This run uses the IHP SG13G2 PDK with a modified .lib file. The gates' delay, capacitance and power values were changed, so the results differ from those of the original IHP SG13G2. The other PDK files (.lef, .gds, wire RC) are unchanged.

## config.mk

```make
export PLATFORM = ihp-sg13g2
export DESIGN_NAME = serial_subtractor
export DESIGN_NICKNAME = d
export VERILOG_FILES = /design/src/rtl/serial_subtractor.sv
export SDC_FILE = /design/constraint.sdc
export NUM_CORES = 1
export LEC_CHECK = 0
export ABC_CLOCK_PERIOD_IN_PS = 1900
export BUFFER_PORTS_ARGS = -buffer_cell sg13g2_buf_2
export CAP_MARGIN = 10
export CORE_ASPECT_RATIO = 0.8
export CORE_UTILIZATION = 36
export CTS_CLUSTER_DIAMETER = 80
export DETAILED_ROUTE_END_ITERATION = 12
export LIB_FILES = /design/modified/sg13g2_stdcell_typ_1p20V_25C.lib
export PLACE_DENSITY = 0.66
export SLEW_MARGIN = 10
export SYNTH_ARGS = -nofsm -noshare
export SYNTH_HDL_FRONTEND = slang
export SYNTH_SLANG_ARGS = --single-unit
export TNS_END_PERCENT = 5
```

## constraint.sdc

```tcl
create_clock -name clk -period 1.9 [get_ports clk]
set_input_delay 0.285 -clock clk [delete_from_list [all_inputs] [get_ports clk]]
set_output_delay 0.285 -clock clk [all_outputs]
set_load 0.005 [all_outputs]
```

## src/rtl/serial_subtractor.sv

```systemverilog
// Bit-serial unsigned subtractor: one full-subtractor cell plus a borrow flop
// walks the operands LSB first and publishes a - b after WIDTH clocks.
module serial_subtractor_fs_cell (
  input  logic x_i,
  input  logic y_i,
  input  logic bin_i,
  output logic d_o,
  output logic bout_o
);
  assign d_o    = x_i ^ y_i ^ bin_i;
  assign bout_o = (~x_i & y_i) | (~(x_i ^ y_i) & bin_i);
endmodule

module serial_subtractor #(
  parameter int WIDTH = 8
) (
  input  logic             clk,
  input  logic             rst_n,
  input  logic             start,
  input  logic [WIDTH-1:0] a,
  input  logic [WIDTH-1:0] b,
  output logic             busy,
  output logic             done,
  output logic [WIDTH-1:0] diff,
  output logic             borrow
);
  localparam int CW = $clog2(WIDTH);

  typedef enum logic [1:0] {IDLE, RUN, DONE} state_e;

  state_e           state_q, state_d;
  logic [WIDTH-1:0] sa_q, sa_d, sb_q, sb_d, res_q, res_d, diff_q, diff_d;
  logic [CW-1:0]    cnt_q, cnt_d;
  logic             bff_q, bff_d, borrow_q, borrow_d;
  logic             d_bit, bout_bit;

  serial_subtractor_fs_cell u_cell (
    .x_i   (sa_q[0]),
    .y_i   (sb_q[0]),
    .bin_i (bff_q),
    .d_o   (d_bit),
    .bout_o(bout_bit)
  );

  always_comb begin
    state_d  = state_q;
    sa_d     = sa_q;
    sb_d     = sb_q;
    res_d    = res_q;
    cnt_d    = cnt_q;
    bff_d    = bff_q;
    diff_d   = diff_q;
    borrow_d = borrow_q;
    case (state_q)
      IDLE: if (start) begin
        sa_d    = a;
        sb_d    = b;
        bff_d   = 1'b0;
        cnt_d   = '0;
        res_d   = '0;
        state_d = RUN;
      end
      RUN: begin
        res_d = {d_bit, res_q[WIDTH-1:1]};
        sa_d  = sa_q >> 1;
        sb_d  = sb_q >> 1;
        bff_d = bout_bit;
        cnt_d = cnt_q + CW'(1);
        // Only the completed word is ever published; partial bits stay internal.
        if (cnt_q == CW'(WIDTH-1)) begin
          diff_d   = {d_bit, res_q[WIDTH-1:1]};
          borrow_d = bout_bit;
          state_d  = DONE;
        end
      end
      DONE:    state_d = IDLE;
      default: state_d = IDLE;
    endcase
  end

  always_ff @(posedge clk or negedge rst_n) begin
    if (!rst_n) begin
      state_q  <= IDLE;
      sa_q     <= '0;
      sb_q     <= '0;
      res_q    <= '0;
      cnt_q    <= '0;
      bff_q    <= 1'b0;
      diff_q   <= '0;
      borrow_q <= 1'b0;
    end else begin
      state_q  <= state_d;
      sa_q     <= sa_d;
      sb_q     <= sb_d;
      res_q    <= res_d;
      cnt_q    <= cnt_d;
      bff_q    <= bff_d;
      diff_q   <= diff_d;
      borrow_q <= borrow_d;
    end
  end

  assign busy   = (state_q == RUN);
  assign done   = (state_q == DONE);
  assign diff   = diff_q;
  assign borrow = borrow_q;
endmodule
```

## ihp-sg13g2_excerpts/config.mk

```make
# From ihp-sg13g2/config.mk (excerpt)
# The design's config.mk overrides what is set with ?=.
export DONT_USE_CELLS += \
sg13g2_lgcp_1 \
sg13g2_sighold \
sg13g2_slgcp_1 \
sg13g2_dfrbp_2
export IO_PLACER_V ?= Metal2
export IO_PLACER_H ?= Metal3
export MIN_ROUTING_LAYER    ?= Metal2
export MAX_ROUTING_LAYER    ?= Metal5
```

## ihp-sg13g2_excerpts/tech.lef

```lef
# From ihp-sg13g2/lef/sg13g2_tech.lef (excerpt)
LAYER Metal1
  TYPE ROUTING ;
  DIRECTION HORIZONTAL ;
  PITCH 0.42 ;
  WIDTH 0.16 ;
END Metal1
LAYER Metal2
  TYPE ROUTING ;
  DIRECTION VERTICAL ;
  PITCH 0.48 ;
  WIDTH 0.20 ;
END Metal2
LAYER Metal3
  TYPE ROUTING ;
  DIRECTION HORIZONTAL ;
  PITCH 0.42 ;
  WIDTH 0.20 ;
END Metal3
LAYER Metal4
  TYPE ROUTING ;
  DIRECTION VERTICAL ;
  PITCH 0.48 ;
  WIDTH 0.20 ;
END Metal4
LAYER Metal5
  TYPE ROUTING ;
  DIRECTION HORIZONTAL ;
  PITCH 0.42 ;
  WIDTH 0.20 ;
END Metal5
# From ihp-sg13g2/lef/sg13g2_stdcell.lef (excerpt)
SITE CoreSite
  CLASS CORE ;
  SIZE 0.48 BY 3.78 ;
END CoreSite
```

## ihp-sg13g2_excerpts/setRC.tcl

```tcl
# From ihp-sg13g2/setRC.tcl (excerpt)
# kohm/um and pF/um, for estimates until the routed wires are extracted.
set_layer_rc -layer Metal2 -resistance 2.53519E-03 -capacitance 1.69121E-04
set_layer_rc -layer Metal3 -resistance 1.54329E-03 -capacitance 1.82832E-04
set_layer_rc -layer Metal4 -resistance 6.31424E-04 -capacitance 1.66454E-04
set_layer_rc -layer Metal5 -resistance 6.84051E-04 -capacitance 8.57431E-05
set_wire_rc -signal -resistance 2.07259E-03 -capacitance 1.73072E-04
set_wire_rc -clock -resistance 2.48603E-03 -capacitance 1.44812E-04
```

## ihp-sg13g2_excerpts/modified/cells.lib

```liberty
/* Modified .lib (not the original IHP SG13G2 values) */
/* Excerpt of the modified library that the flow read. Cells: for some kinds of gate, the type with
   the most total area after synthesis (run 1). It also covers part of the worst setup path after
   synthesis (run 1). Some of that path's arcs have their delay table, with only the index points
   near the path's slews and loads. Where several tables fit an arc's edges, the slowest sets its
   delay; tables that set no delay on this path are left out. The other tables are samples, cut to
   their first index points. Other cells, attributes and tables are omitted. */
/* /design/modified/sg13g2_stdcell_typ_1p20V_25C.lib (modified) */
library (sg13g2_stdcell_typ_1p20V_25C) {
  delay_model : table_lookup;
  capacitive_load_unit (1,pf);
  leakage_power_unit : "1pW";
  time_unit : "1ns";
  voltage_unit : "1V";
  nom_voltage : 1.2;
  power_lut_template (POWER_7x7ds1) {
    variable_1 : input_transition_time;
    variable_2 : total_output_net_capacitance;
  }
  lu_table_template (TIMING_DELAY_7x7ds1) {
    variable_1 : input_net_transition;
    variable_2 : total_output_net_capacitance;
  }
  power_lut_template (passive_POWER_7x1ds1) {
    variable_1 : input_transition_time;
  }
  cell (sg13g2_a22oi_1) {
    area : 10.8486;
    cell_leakage_power : 98.5941;
    pin (Y) {
      direction : "output";
      function : "!((A1*A2)+(B1*B2))";
      timing () {
        related_pin : "A1";
        timing_sense : negative_unate;
        timing_type : combinational;
        cell_rise (TIMING_DELAY_7x7ds1) {
          index_1 ("0.0186, 0.0966");
          index_2 ("0.001, 0.0234");
          values ( \
            "0.0881427, 0.302446", \
            "0.133706, 0.356735" \
          );
        }
      }
      internal_power () {
        related_pin : "B2";
        rise_power (POWER_7x7ds1) {
          index_1 ("0.0186, 0.0966");
          index_2 ("0.001, 0.0234");
          values ( \
            "0.00281697, 0.00308297", \
            "0.0025287, 0.00283682" \
          );
        }
      }
    }
    pin (A1) {
      direction : "input";
      capacitance : 0.00325879;
    }
    pin (A2) {
      direction : "input";
      capacitance : 0.00325047;
    }
    pin (B1) {
      direction : "input";
      capacitance : 0.00318976;
    }
    pin (B2) {
      direction : "input";
      capacitance : 0.00316616;
    }
  }
  cell (sg13g2_buf_16) {
    area : 45.36;
    cell_leakage_power : 720.403;
    pin (X) {
      direction : "output";
      function : "A";
      timing () {
        related_pin : "A";
        timing_sense : positive_unate;
        timing_type : combinational;
        cell_rise (TIMING_DELAY_7x7ds1) {
          index_1 ("0.0186, 0.0966, 0.174");
          index_2 ("0.001, 0.3744, 0.624");
          values ( \
            "0.0587681, 0.136439, 0.182703", \
            "0.0982905, 0.177215, 0.223381", \
            "0.123927, 0.204968, 0.25093" \
          );
        }
      }
    }
    pin (A) {
      direction : "input";
      capacitance : 0.0158564;
    }
  }
  cell (sg13g2_buf_8) {
    area : 23.5872;
    pin (X) {
      direction : "output";
      function : "A";
      timing () {
        related_pin : "A";
        timing_sense : positive_unate;
        timing_type : combinational;
        cell_rise (TIMING_DELAY_7x7ds1) {
          index_1 ("0.0186, 0.0966");
          index_2 ("0.001, 0.1872");
          values ( \
            "0.0586639, 0.135147", \
            "0.0983624, 0.17608" \
          );
        }
      }
    }
    pin (A) {
      direction : "input";
      capacitance : 0.00796618;
    }
  }
  cell (sg13g2_dfrbpq_1) {
    area : 48.9888;
    cell_leakage_power : 290.994;
    pin (Q) {
      direction : "output";
      function : "IQ";
      timing () {
        related_pin : "CLK";
        timing_sense : non_unate;
        timing_type : rising_edge;
        cell_rise (TIMING_DELAY_7x7ds1) {
          index_1 ("0.0186, 0.0966");
          index_2 ("0.001, 0.0234");
          values ( \
            "0.223526, 0.316825", \
            "0.277253, 0.371374" \
          );
        }
      }
    }
    pin (CLK) {
      direction : "input";
      capacitance : 0.00232653;
      internal_power () {
        rise_power (passive_POWER_7x1ds1) {
          index_1 ("0.0186, 0.0966, 0.174");
          values ( \
            "0.00983165, 0.00948784, 0.00951134" \
          );
        }
      }
    }
    pin (D) {
      direction : "input";
      capacitance : 0.00119248;
    }
    pin (RESET_B) {
      direction : "input";
      capacitance : 0.00427279;
    }
    ff (IQ,IQN) {
      clear : "RESET_B'";
      clocked_on : "CLK";
      next_state : "D";
    }
  }
  cell (sg13g2_inv_1) {
    area : 5.4432;
    cell_leakage_power : 40.9521;
    pin (Y) {
      direction : "output";
      function : "!(A)";
      timing () {
        related_pin : "A";
        timing_sense : negative_unate;
        timing_type : combinational;
        cell_rise (TIMING_DELAY_7x7ds1) {
          index_1 ("0.0186, 0.0966");
          index_2 ("0.001, 0.0234");
          values ( \
            "0.0345487, 0.142627", \
            "0.0669201, 0.213997" \
          );
        }
      }
    }
    pin (A) {
      direction : "input";
      capacitance : 0.00255203;
    }
  }
  cell (sg13g2_mux2_1) {
    area : 18.144;
    cell_leakage_power : 165.047;
    pin (X) {
      direction : "output";
      function : "(!S*A0)+(S*A1)";
      timing () {
        related_pin : "A0";
        timing_sense : positive_unate;
        timing_type : combinational;
        cell_fall (TIMING_DELAY_7x7ds1) {
          index_1 ("0.0186, 0.0966");
          index_2 ("0.001, 0.0234");
          values ( \
            "0.164243, 0.290031", \
            "0.217643, 0.345274" \
          );
        }
      }
      timing () {
        related_pin : "S";
        timing_sense : negative_unate;
        timing_type : combinational;
        when : "(A0 * !A1)";
        cell_fall (TIMING_DELAY_7x7ds1) {
          index_1 ("0.0186, 0.0966");
          index_2 ("0.001, 0.0234");
          values ( \
            "0.234246, 0.345916", \
            "0.290666, 0.402215" \
          );
        }
      }
      internal_power () {
        related_pin : "S";
        rise_power (POWER_7x7ds1) {
          index_1 ("0.0186, 0.0966");
          index_2 ("0.001, 0.0234");
          values ( \
            "0.011709, 0.0122", \
            "0.0115912, 0.0120573" \
          );
        }
      }
    }
    pin (A0) {
      direction : "input";
      capacitance : 0.00342008;
    }
    pin (A1) {
      direction : "input";
      capacitance : 0.00354807;
    }
    pin (S) {
      direction : "input";
      capacitance : 0.00621188;
    }
  }
  cell (sg13g2_nand2_1) {
    area : 7.2576;
    cell_leakage_power : 33.3107;
    pin (Y) {
      direction : "output";
      function : "!(A*B)";
    }
    pin (A) {
      direction : "input";
      capacitance : 0.00271277;
    }
    pin (B) {
      direction : "input";
      capacitance : 0.00279943;
    }
  }
  cell (sg13g2_nand2b_2) {
    area : 14.5152;
    pin (Y) {
      direction : "output";
      function : "!(!A_N*B)";
      timing () {
        related_pin : "A_N";
        timing_sense : positive_unate;
        timing_type : combinational;
        cell_rise (TIMING_DELAY_7x7ds1) {
          index_1 ("0.0966, 0.174, 0.3294");
          index_2 ("0.001, 0.0468");
          values ( \
            "0.171702, 0.282035", \
            "0.214307, 0.326451", \
            "0.276142, 0.392624" \
          );
        }
      }
    }
    pin (A_N) {
      direction : "input";
      capacitance : 0.0020677;
    }
    pin (B) {
      direction : "input";
      capacitance : 0.00527872;
    }
  }
  cell (sg13g2_nor2_1) {
    area : 7.2576;
    cell_leakage_power : 49.7541;
    pin (Y) {
      direction : "output";
      function : "!(A+B)";
      timing () {
        related_pin : "A";
        timing_sense : negative_unate;
        timing_type : combinational;
        cell_rise (TIMING_DELAY_7x7ds1) {
          index_1 ("0.0186, 0.0966");
          index_2 ("0.001, 0.0234");
          values ( \
            "0.0494985, 0.204042", \
            "0.0774205, 0.240767" \
          );
        }
      }
    }
    pin (A) {
      direction : "input";
      capacitance : 0.00331434;
    }
    pin (B) {
      direction : "input";
      capacitance : 0.00318178;
    }
  }
  cell (sg13g2_o21ai_1) {
    area : 9.072;
    cell_leakage_power : 96.2464;
    pin (Y) {
      direction : "output";
      function : "!((A1+A2)*B1)";
      timing () {
        related_pin : "A1";
        timing_sense : negative_unate;
        timing_type : combinational;
        cell_rise (TIMING_DELAY_7x7ds1) {
          index_1 ("0.0186, 0.0966, 0.174");
          index_2 ("0.001, 0.0234");
          values ( \
            "0.078873, 0.26388", \
            "0.112511, 0.302118", \
            "0.134383, 0.334843" \
          );
        }
      }
    }
    pin (A1) {
      direction : "input";
      capacitance : 0.00394471;
    }
    pin (A2) {
      direction : "input";
      capacitance : 0.0039085;
    }
    pin (B1) {
      direction : "input";
      capacitance : 0.00375527;
    }
  }
  cell (sg13g2_xnor2_1) {
    area : 14.5152;
    cell_leakage_power : 151.918;
    pin (Y) {
      direction : "output";
      function : "!(A^B)";
      timing () {
        related_pin : "A";
        timing_sense : non_unate;
        timing_type : combinational;
        cell_rise (TIMING_DELAY_7x7ds1) {
          index_1 ("0.0186, 0.0966, 0.174");
          index_2 ("0.001, 0.0234");
          values ( \
            "0.0902975, 0.309449", \
            "0.136017, 0.362848", \
            "0.164418, 0.408969" \
          );
        }
      }
    }
    pin (A) {
      direction : "input";
      capacitance : 0.00505961;
    }
    pin (B) {
      direction : "input";
      capacitance : 0.00457948;
    }
  }
}
```

(results with the modified .lib)
### Word-level counts from Yosys, hierarchy flattened

Index checks and enable logic that the tools add are counted.

* flip-flop bits (word level): 39
* output and inout bits: 11
* word-level logic and storage cells: 39

* add/subtract/negate cells: 1
* equality and inequality tests: 5
* multiplexer cells: 13
* bitwise gates (word level): 7
* reduce and logical (&&, ||, !) cells: 5

Operators with widths (count)
* case mux 8 bit (2 select lines): 3
* 2-to-1 mux 8 bit: 3
* case mux 3 bit (2 select lines): 1
* AND reduction 2 bit: 3
* 2-to-1 mux 2 bit: 2
* case mux 2 bit (2 select lines): 1
* adder 3 x 1 -> 3 bit, second input constant: 1
* equality test 3 bit, second input constant: 1
* 2-to-1 mux 3 bit: 1
* AND 1 bit: 2
* equality test 2 x 1 -> 1 bit, second input constant: 1
* equality test 2 bit, second input constant: 1
* zero test 2 bit: 1
* != test 2 x 1 -> 1 bit, second input constant: 1
* != test 2 bit, second input constant: 1
* NOT 1 bit: 2
* case mux 1 bit (2 select lines): 1
* nonzero test 2 bit: 1
* XOR 1 bit: 2
* 2-to-1 mux 1 bit: 1
* bitwise OR 1 bit: 1

### Longest topological paths before layout

Gate-level depths: netlist (run 1).

* depth after elaboration: 5
* gate-level depth with buffers: 6

### Cells and area by module

A second synthesis (run 1) with hierarchy kept.

* cell total of the unflattened synthesis: 131
* area, all modules: 3046.0 µm²

Modules (own cells, without submodules)
* serial_subtractor: instances 1, cells an instance 126, area an instance 2993.3 µm², seq. area each 1861.6 µm²
* serial_subtractor_fs_cell: instances 1, cells an instance 5, area an instance 52.6 µm², seq. area each 0.0 µm²

### Worst setup path before layout (run 1)

No wires, ideal clock.

* kind: register to register
* start: reg state_q[1]
* end: reg sb_q[6]
* library setup time: 0.185 ns
* arrival: 1.124 ns
* required time: 1.715 ns
* path slack: 0.591 ns
* stages on the path, launching flop included: 6
* path buffers: 2
* cell sequence: dfrbpq_1 -> nand2b_2 -> buf_8 -> buf_16 -> mux2_1 -> mux2_1

* longest elaborated chain between the ends: 3
* elaborated cells on any way between the ends: 6

RTL lines
* start, declared: line 31 `state_e state_q, state_d;`
* start signal, assigned: line 92 `state_q <= state_d;`
* equality test 2 x 1 -> 1 bit or zero test 2 bit (tied branches): line 54 `case (state_q)`
* nonzero test 2 bit (no source line) or != test 2 bit (tied branches)
* AND reduction 2 bit (no source line)
* end signal, assigned: line 85 `sb_q <= '0;`
* end signal, assigned: line 94 `sb_q <= sb_d;`
* end, declared: line 32 `logic [WIDTH-1:0] sa_q, sa_d, sb_q, sb_d, res_q, res_d, diff_q, diff_d;`

Parallel ways exist; a longest one is shown, timed or not.
A chain may end at the register's enable or synchronous reset.

### Final worst setup path (run 1)

* start: reg state_q[1]
* end: reg sa_q[0]

* longest elaborated chain between the ends: 3
* elaborated cells on any way between the ends: 6

RTL lines
* equality test 2 x 1 -> 1 bit or zero test 2 bit (tied branches): line 54
* nonzero test 2 bit (no source line) or != test 2 bit (tied branches)
* AND reduction 2 bit (no source line)
* end signal, assigned: line 84 `sa_q <= '0;`
* end signal, assigned: line 93 `sa_q <= sa_d;`
* end, declared: line 32

Parallel ways exist; a longest one is shown, timed or not.

### Use of the excerpt's cells after synthesis (run 1)

Cells by type
* dfrbpq_1: count 38, total area 1861.6 µm²
* mux2_1: count 38, total area 689.5 µm²
* a22oi_1: count 11, total area 119.3 µm²
* inv_1: count 12, total area 65.3 µm²
* buf_16: count 1, total area 45.4 µm²
* o21ai_1: count 5, total area 45.4 µm²
* nor2_1: count 5, total area 36.3 µm²
* xnor2_1: count 2, total area 29.0 µm²
* buf_8: count 1, total area 23.6 µm²
* nand2_1: count 3, total area 21.8 µm²
* nand2b_2: count 1, total area 14.5 µm²
* types not in the excerpt (7): count 11, total area 108.9 µm²
* total: count 128, total area 3060.5 µm²

### Slew, load and delay along the worst setup path after synthesis (run 1)

No wires, ideal clock.

* kind: register to register
* launch clock arrival: 0.0000 ns

Arcs
* dfrbpq_1: arc CLK to Q, edge in and out rise to rise, input slew 0.0000 ns, fanout 6, load 0.0173 pF, arc delay 0.2785 ns
* nand2b_2: arc A_N to Y, edge in and out rise to rise, input slew 0.1140 ns, fanout 1, load 0.0081 pF, arc delay 0.1984 ns
* buf_8: arc A to X, edge in and out rise to rise, input slew 0.0724 ns, fanout 8, load 0.0600 pF, arc delay 0.1106 ns
* buf_16: arc A to X, edge in and out rise to rise, input slew 0.0471 ns, fanout 10, load 0.0613 pF, arc delay 0.0858 ns
* mux2_1: arc S to X, edge in and out rise to fall, input slew 0.0318 ns, fanout 1, load 0.0034 pF, arc delay 0.2556 ns
* mux2_1: arc A0 to X, edge in and out fall to fall, input slew 0.0623 ns, fanout 1, load 0.0012 pF, arc delay 0.1953 ns

* arrival: 1.1242 ns
* required time: 1.7149 ns
* path slack: 0.5907 ns

(results with the modified .lib)
==> results of run 1 <==
## layout make-up
class                           count  area (um2)
Clock buffer                       11       148.8
Multi-Input combinational cell     71        1012
Sequential cell                    38        1862
Timing Repair Buffer               45       399.2
Inverter                           13       76.20
Fill cell                         474        4656
## worst max-delay path: stages, from the launching register on
cell and delay, ps:
dfrbpq_1 340, nand2b_2 220, buf_1 230, buf_8 160, mux2_1 280, mux2_1 220
## report_power, final
group          internal, uW  switching (uW)
registers              1380             155
logic                   514             301
clock network           139             158
total                  2030             614
## path summary, 6_finish.rpt
| kind | startpoint | depth (start not counted) | to | slack [ps] |
|---|---|---|---|---|
| setup / recovery | state_q[1]$_DFFE_PN0P_ | 5 | sa_q[0]$_DFFE_PN0P_ | 260 |
| max in group asynchronous | rst_n | 3 | diff[0]$_DFFE_PN0P_ | 1150 |
| hold / removal | rst_n | 1 | cnt_q[2]$_DFFE_PN0P_ | 300 |
| min in group clk | b[7] | 3 | sb_q[7]$_DFFE_PN0P_ | 370 |
| setup reg to reg | state_q[1]$_DFFE_PN0P_ | 5 | sa_q[0]$_DFFE_PN0P_ | 260 |
| hold reg to reg | cnt_q[2]$_DFFE_PN0P_ | 1 | cnt_q[2]$_DFFE_PN0P_ | 460 |
## stage by stage
step | hold WS [ps] | setup slack (ps) | power (uW) | utilization, %
2_1_floorplan | 391.5 | 590.7 | 2177 | -
3_3_place_gp | 422.1 | 339.5 | 2327 | 40.99
3_5_place_dp | 437.5 | 273.8 | 2366 | 40.99
4_1_cts | 300.6 | 28.12 | 2669 | 42.81
5_1_grt | 285.1 | 124.5 | 2802 | 42.90
6_report | 304.0 | 257.7 | 2645 | 42.90
## kinds of logic (layout without fill, tap and decap cells)
kind of cell              Yosys count  after routing  share of synthesized area [%]
muxes                              38             38                          22.53
AOI/OAI and AO/OA                  18             18                          5.974
and+or+nand+nor                    13             13                          3.616
xor gates and xnor gates            2              2                         0.9486
DFF                                38             38                          60.83
buffers and inverters              19             69                          6.106
## flip-flops by register name, summed over array words and instances (netlist names)
register  cells
diff          8
cnt_q         3
borrow        1
state_q       2
sa_q          8
bff_q         1
sb_q          8
res_q         7
## per-layer routing
metal | vias to the layer above | GRT usage (%) | wire (um)
Metal5 | - | 0 | 0
Metal4 | 0 | 0 | 34
Metal1 | 573 | - | -
Metal3 | 4 | 6.237 | 1946
Metal2 | 500 | 11.78 | 2742
## cells in the mapped netlist
cell type	instances	area, um2
inv_1	12	65.32
nand2_1	3	21.77
nor2_1	5	36.29
dfrbpq_1	38	1862
nor2b_1	2	18.14
a22oi_1	11	119.3
buf_16	1	45.36
nand3_1	1	9.072
o21ai_1	5	45.36
xnor2_1	2	29.03
a21oi_1	2	18.14
nand4_1	1	10.89
nand2b_2	1	14.52
mux2_1	38	689.5
buf_2	3	27.22
buf_8	1	23.59
inv_4	1	10.89
buf_4	1	14.52
## cells in the final DEF, fill, tap and decap left out, drive strengths merged
| cell type | netlist | layout |
|---|---|---|
| nand4 | 1 | 1 |
| a22oi | 11 | 11 |
| o21ai | 5 | 5 |
| mux2 | 38 | 38 |
| dfrbpq | 38 | 38 |
| buf | 6 | 56 |
| nor2b | 2 | 2 |
| nor2 | 5 | 5 |
| nand2b | 1 | 1 |
| xnor2 | 2 | 2 |
| inv | 13 | 13 |
| a21oi | 2 | 2 |
| nand3 | 1 | 1 |
| nand2 | 3 | 3 |
==> results.yml, run 1 <==
global_route:
  grt.total_usage_pct: 4.316
  antenna_found_initial: 0
  grt_pass1_wl_mm: 7.668
  grt_pass1_vias: 1203
  grt_max_degree: 9
  overflow: 0
power_and_ir_drop:
  p_per_area_mw_per_mm2: 756.2
  ir_drop_v: 0.002448
  p_leak_uw: 0.1632
cells_and_area:
  fin_area_mm2: 0.003498
  diodes: 0
  area.growth.synth_to_final_pct: 14.29
  final_nets: 197
  drive_above_1_share_pct: 25.28
  layoutNonFillerInstCount: 178
floorplanning:
  dieArea_mm2: 0.01622
  core_mm2: 0.008154
  initial_utilization_pct: 37.54
  row_count: 21
  ios: 30
  die_w_um: 138.1
  dieHeight_um: 117.5
  tap_cells: 0
clock_tree:
  cts-buffers-inserted: 9
  cts_tree: "done"
  cts_buffer_depth: 2
  clkSinkCount: 38
  ctsResizeCount: 0
  htreeDepth: 3
  cts_setup_buffers: 0
  clock_latency_ps: 230
  ctsHoldBuffers: 0
  cts.clk_slew.worst_paths_ps: 40
  cts_root_buf: "buf_4"
sta:
  clock-skew-final_ps: 3.812
  slew_viol_final: 0
  worstMarginPinSlew_ps: 283.7
  finalCritPeriodShare_pct: 86.44
  fmaxAchievable_mhz: 608.9
  min_period_ps: 1642
  setup_viol_count_final: 0
  rsz0062_at_grt: "false"
  timing_hold_violations_final: 0
  tns_ps: 0
  fanout_violations: 0
  max_slew_margin_pct: 88.69
synthesis:
  syn_avg_cell_area_um2: 23.91
  yosysWarningCount: 1
  syn_nets: 147
  netlist_instances: 128
  synth_cell_types: 18
  syn_area_mm2: 0.003061
  synth_seq_cells: 38
  ys_seq_area_share_pct: 60.83
detailed_routing:
  drcViolationCount: 0
  vias: 1077
  vias_per_cell: 6.051
  routed_wirelength_mm: 4.722
  wl_per_cell_um: 26.53
  drt_first_pass_iters: 3
  drt-initial-drc-count: 52
  ant_nets: 0
critical_path:
  worstSetupPathType: "reg -> reg"
  cp-start-kind: "flop"
  endpoint_kind: "flop"
  path_max_fanout: 8
  critPathRequiredTime_ps: 1950
  arrival_ps: 1690
placement:
  place.gp.congestion: 0.4735
  numPlacedInstances: 166
  place_area_mm2: 0.003342
  hpwl_mm: 3.620
  io_buffers: 29
run_status:
  outcome: "finished, final reports clean"
run:
  drv_cap: 0
hold_path:
  hp-class: "in -> async"
Note: power is estimated with default switching activity, not from simulation.
==> inputs of run 2 (changes only) <==
CORE_ASPECT_RATIO = 2   (was 0.8)
CTS_CLUSTER_SIZE = 4   (was not set)
SYNTH_HIERARCHICAL = 1   (was not set)
(results with the modified .lib)
==> run 2 against run 1 <==
First-iteration DRC count down 15%. Routed wire length up 3.4%. Non-clock buffer count up 1.
==> results.yml, run 2 <==
run_status:
  outcome: "finished, final reports clean"
global_route:
  overflow: 0
  grt_pass1_wl_mm: 7.696
  grt_util_metal2_pct: 13.82
  grt.total_usage_pct: 4.591
  grt_busiest_layer: "Metal2"
  grt_max_degree: 9
  grt_pass1_vias: 1149
  metal4_usage_pct: 0
  grt_use_metal3_pct: 5.461
  antenna_found_initial: 0
critical_path:
  cp-start-kind: "flop"
  critPathRequiredTime_ps: 1950
  regToRegEndpoint: "sb_q[4]$_DFFE_PN0P_"
  arrival_ps: 1760
  reg2reg_depth: 5
  rrSetupSlack_ps: 200
  endpoint_kind: "flop"
  crit_chain: "nand2b_2 -> buf_1 -> buf_2 -> mux2_1 -> mux2_1"
  cp_common_cell: "mux2_1"
  path_delay_family: "multiplexers"
  cp_num_buf_inv: 2
  path_max_fanout: 7
  slowest_stage: "dfrbpq_1"
  critical_path.max_stage_delay_ps: 330
  r2r-start: "state_q[1]$_DFFE_PN0P_"
  worstSetupPathType: "reg -> reg"
synthesis:
  synth_seq_cells: 38
  syn_area_mm2: 0.003046
  synthFlopType: "dfrbpq_1"
  yosysWarningCount: 4
  yosys-top-cells-count: "38 x dfrbpq_1, 37 x mux2_1, 12 x inv_1"
  ys_seq_area_share_pct: 61.12
  netlist_instances: 131
  synth_largest_area_cell: "dfrbpq_1"
  yosysTopAreaCellShare_pct: 61.12
  syn_nets: 150
  synth_cell_types: 19
  syn_avg_cell_area_um2: 23.25
  synth.most_common_cell: "dfrbpq_1"
  synthTopCellsByArea: "dfrbpq_1 61%, mux2_1 22%, a22oi_1 3.9%"
cells_and_area:
  diodes: 0
  final_common_cell: "dfrbpq_1"
  final_cell_mix: "38 x dfrbpq_1, 37 x mux2_1, 32 x buf_2, 16 x buf_1, 12 x inv_1"
  drive_above_1_share_pct: 23.76
  multiInputGateArea_mm2: 0.001025
  area.growth.synth_to_final_pct: 14.89
  final_nets: 200
  regArea_mm2: 0.001862
  final.fill_count: 501
placement:
  place.gp.congestion: 0.4623
  place_ws_ps: 125.6
  hpwl_mm: 3.864
  io_buffers: 29
floorplanning:
  die_w_um: 100.0
  initial_utilization_pct: 36.85
  row_count: 34
  dieArea_mm2: 0.01652
  core_mm2: 0.008266
  ios: 30
  tap_cells: 0
  dieHeight_um: 165.1
sta:
  min_period_ps: 1702
  fanout_violations: 0
  finalWorstSetupSlack_ps: 198.2
  rsz0062_at_grt: "false"
  clock-skew-final_ps: 5.808
  setup_viol_count_final: 0
  slew_viol_final: 0
  max_slew_margin_pct: 89.74
  tns_ps: 0
  fmaxAchievable_mhz: 587.6
  timing_hold_violations_final: 0
  worstMarginPinSlew_ps: 257.1
  finalCritPeriodShare_pct: 89.57
power_and_ir_drop:
  ir_drop_v: 0.005548
  finalPower_uw: 2765
  p_per_area_mw_per_mm2: 789.9
  p_leak_uw: 0.1649
clock_tree:
  cts-buffers-inserted: 9
  cts_tree: "done"
  clkSinkCount: 38
  ctsHoldBuffers: 0
  clock_latency_ps: 230
  cts.clk_slew.worst_paths_ps: 40
  htreeDepth: 3
  cts_buffer_depth: 2
  cts_root_buf: "buf_4"
detailed_routing:
  wl_per_cell_um: 26.97
  routed_wirelength_mm: 4.881
  drt-initial-drc-count: 44
  drcViolationCount: 0
  vias: 1057
  drt_first_pass_iters: 4
  vias_per_cell: 5.840
  ant_nets: 0
hold_path:
  worstHoldEndpoint: "sa_q[7]$_DFFE_PN0P_"
  hp-class: "in -> reg"
  hold_path.startpoint: "a[7]"
  whs_path_depth: 3
run:
  drv_cap: 0
==> run 2: cell types whose count changed after synthesis, moves of 2 or more <==
cell	before	now
buf_1	0	3
buf_2	3	1
nand2b_1	0	2
nor2_1	5	3
o21ai_1	5	8
==> run 2: power breakdown <==
| part | total (uW) | switching, uW | internal, uW |
|---|---|---|---|
| Combinational | 899 | 336 | 562 |
| Sequential | 1570 | 167 | 1400 |
| Clock | 295 | 156 | 139 |
==> run 2: worst reg2reg max path: cells and delay by family, from the launching register on <==
family,cells,stage delay [ps]
and+or+nand+nor,1,230
buffers and inverters,2,440
DFF,1,330
muxes,2,540
==> run 2: how the worst max path moves through the flow <==
stage | start | to | slack (ps) | cells after the start
floorplan | state_q[1]$_DFFE_PN0P_ | sa_q[6]$_DFFE_PN0P_ | 520 | 5
global placement | state_q[0]$_DFFE_PN0P_ | diff[1]$_DFFE_PN0P_ | 170 | 5
detailed placement | state_q[1]$_DFFE_PN0P_ | sb_q[4]$_DFFE_PN0P_ | 130 | 5
CTS | state_q[1]$_DFFE_PN0P_ | sb_q[4]$_DFFE_PN0P_ | 110 | 5
global route | state_q[0]$_DFFE_PN0P_ | diff[2]$_DFFE_PN0P_ | 50 | 5
finish | state_q[1]$_DFFE_PN0P_ | sb_q[4]$_DFFE_PN0P_ | 200 | 5
==> run 2: cells by family (layout without fill, tap and decap cells) <==
| logic type | after synthesis | count (layout) | share of synthesized area, % |
|---|---|---|---|
| xor+xnor | 2 | 2 | 0.9531 |
| mux | 37 | 37 | 22.04 |
| compound gates | 20 | 20 | 6.598 |
| flops | 38 | 38 | 61.12 |
| simple gates | 14 | 14 | 4.051 |
| buf+inv | 20 | 70 | 5.242 |
==> run 2: routing by layer <==
layer   wire, um  part of all wire (%)  vias up
Metal1         -                     -      591
Metal2      3236                    66      460
Metal3      1616                    33        6
Metal4        28                  0.57        0
Metal5         0                     0        -
==> run 2: cell type report <==
cell class,instances,area share (%)
clock buffer,11,4.251
inverter,13,2.177
multi-input combinational,73,29.29
sequential,38,53.19
timing repair buffer,46,11.09
==> run 2: what timing repair did <==
| item | 4_1_cts | 5_1_grt |
|---|---|---|
| setup buffers | 0 | 2 |
| resized for setup | 0 | 1 |
| endpoints found under the setup margin | 0 | 8 |
==> run 2: through the flow <==
stage               cells  area [um2]  hold WS, ps  utilization [%]
floorplan             131        3046        410.7                -
global route          181        3500        387.6            42.34
finish                181        3500        375.3            42.34
global placement      168        3335        439.1            40.34
detailed placement    168        3335        449.7            40.34
CTS                   179        3484        365.7            42.14
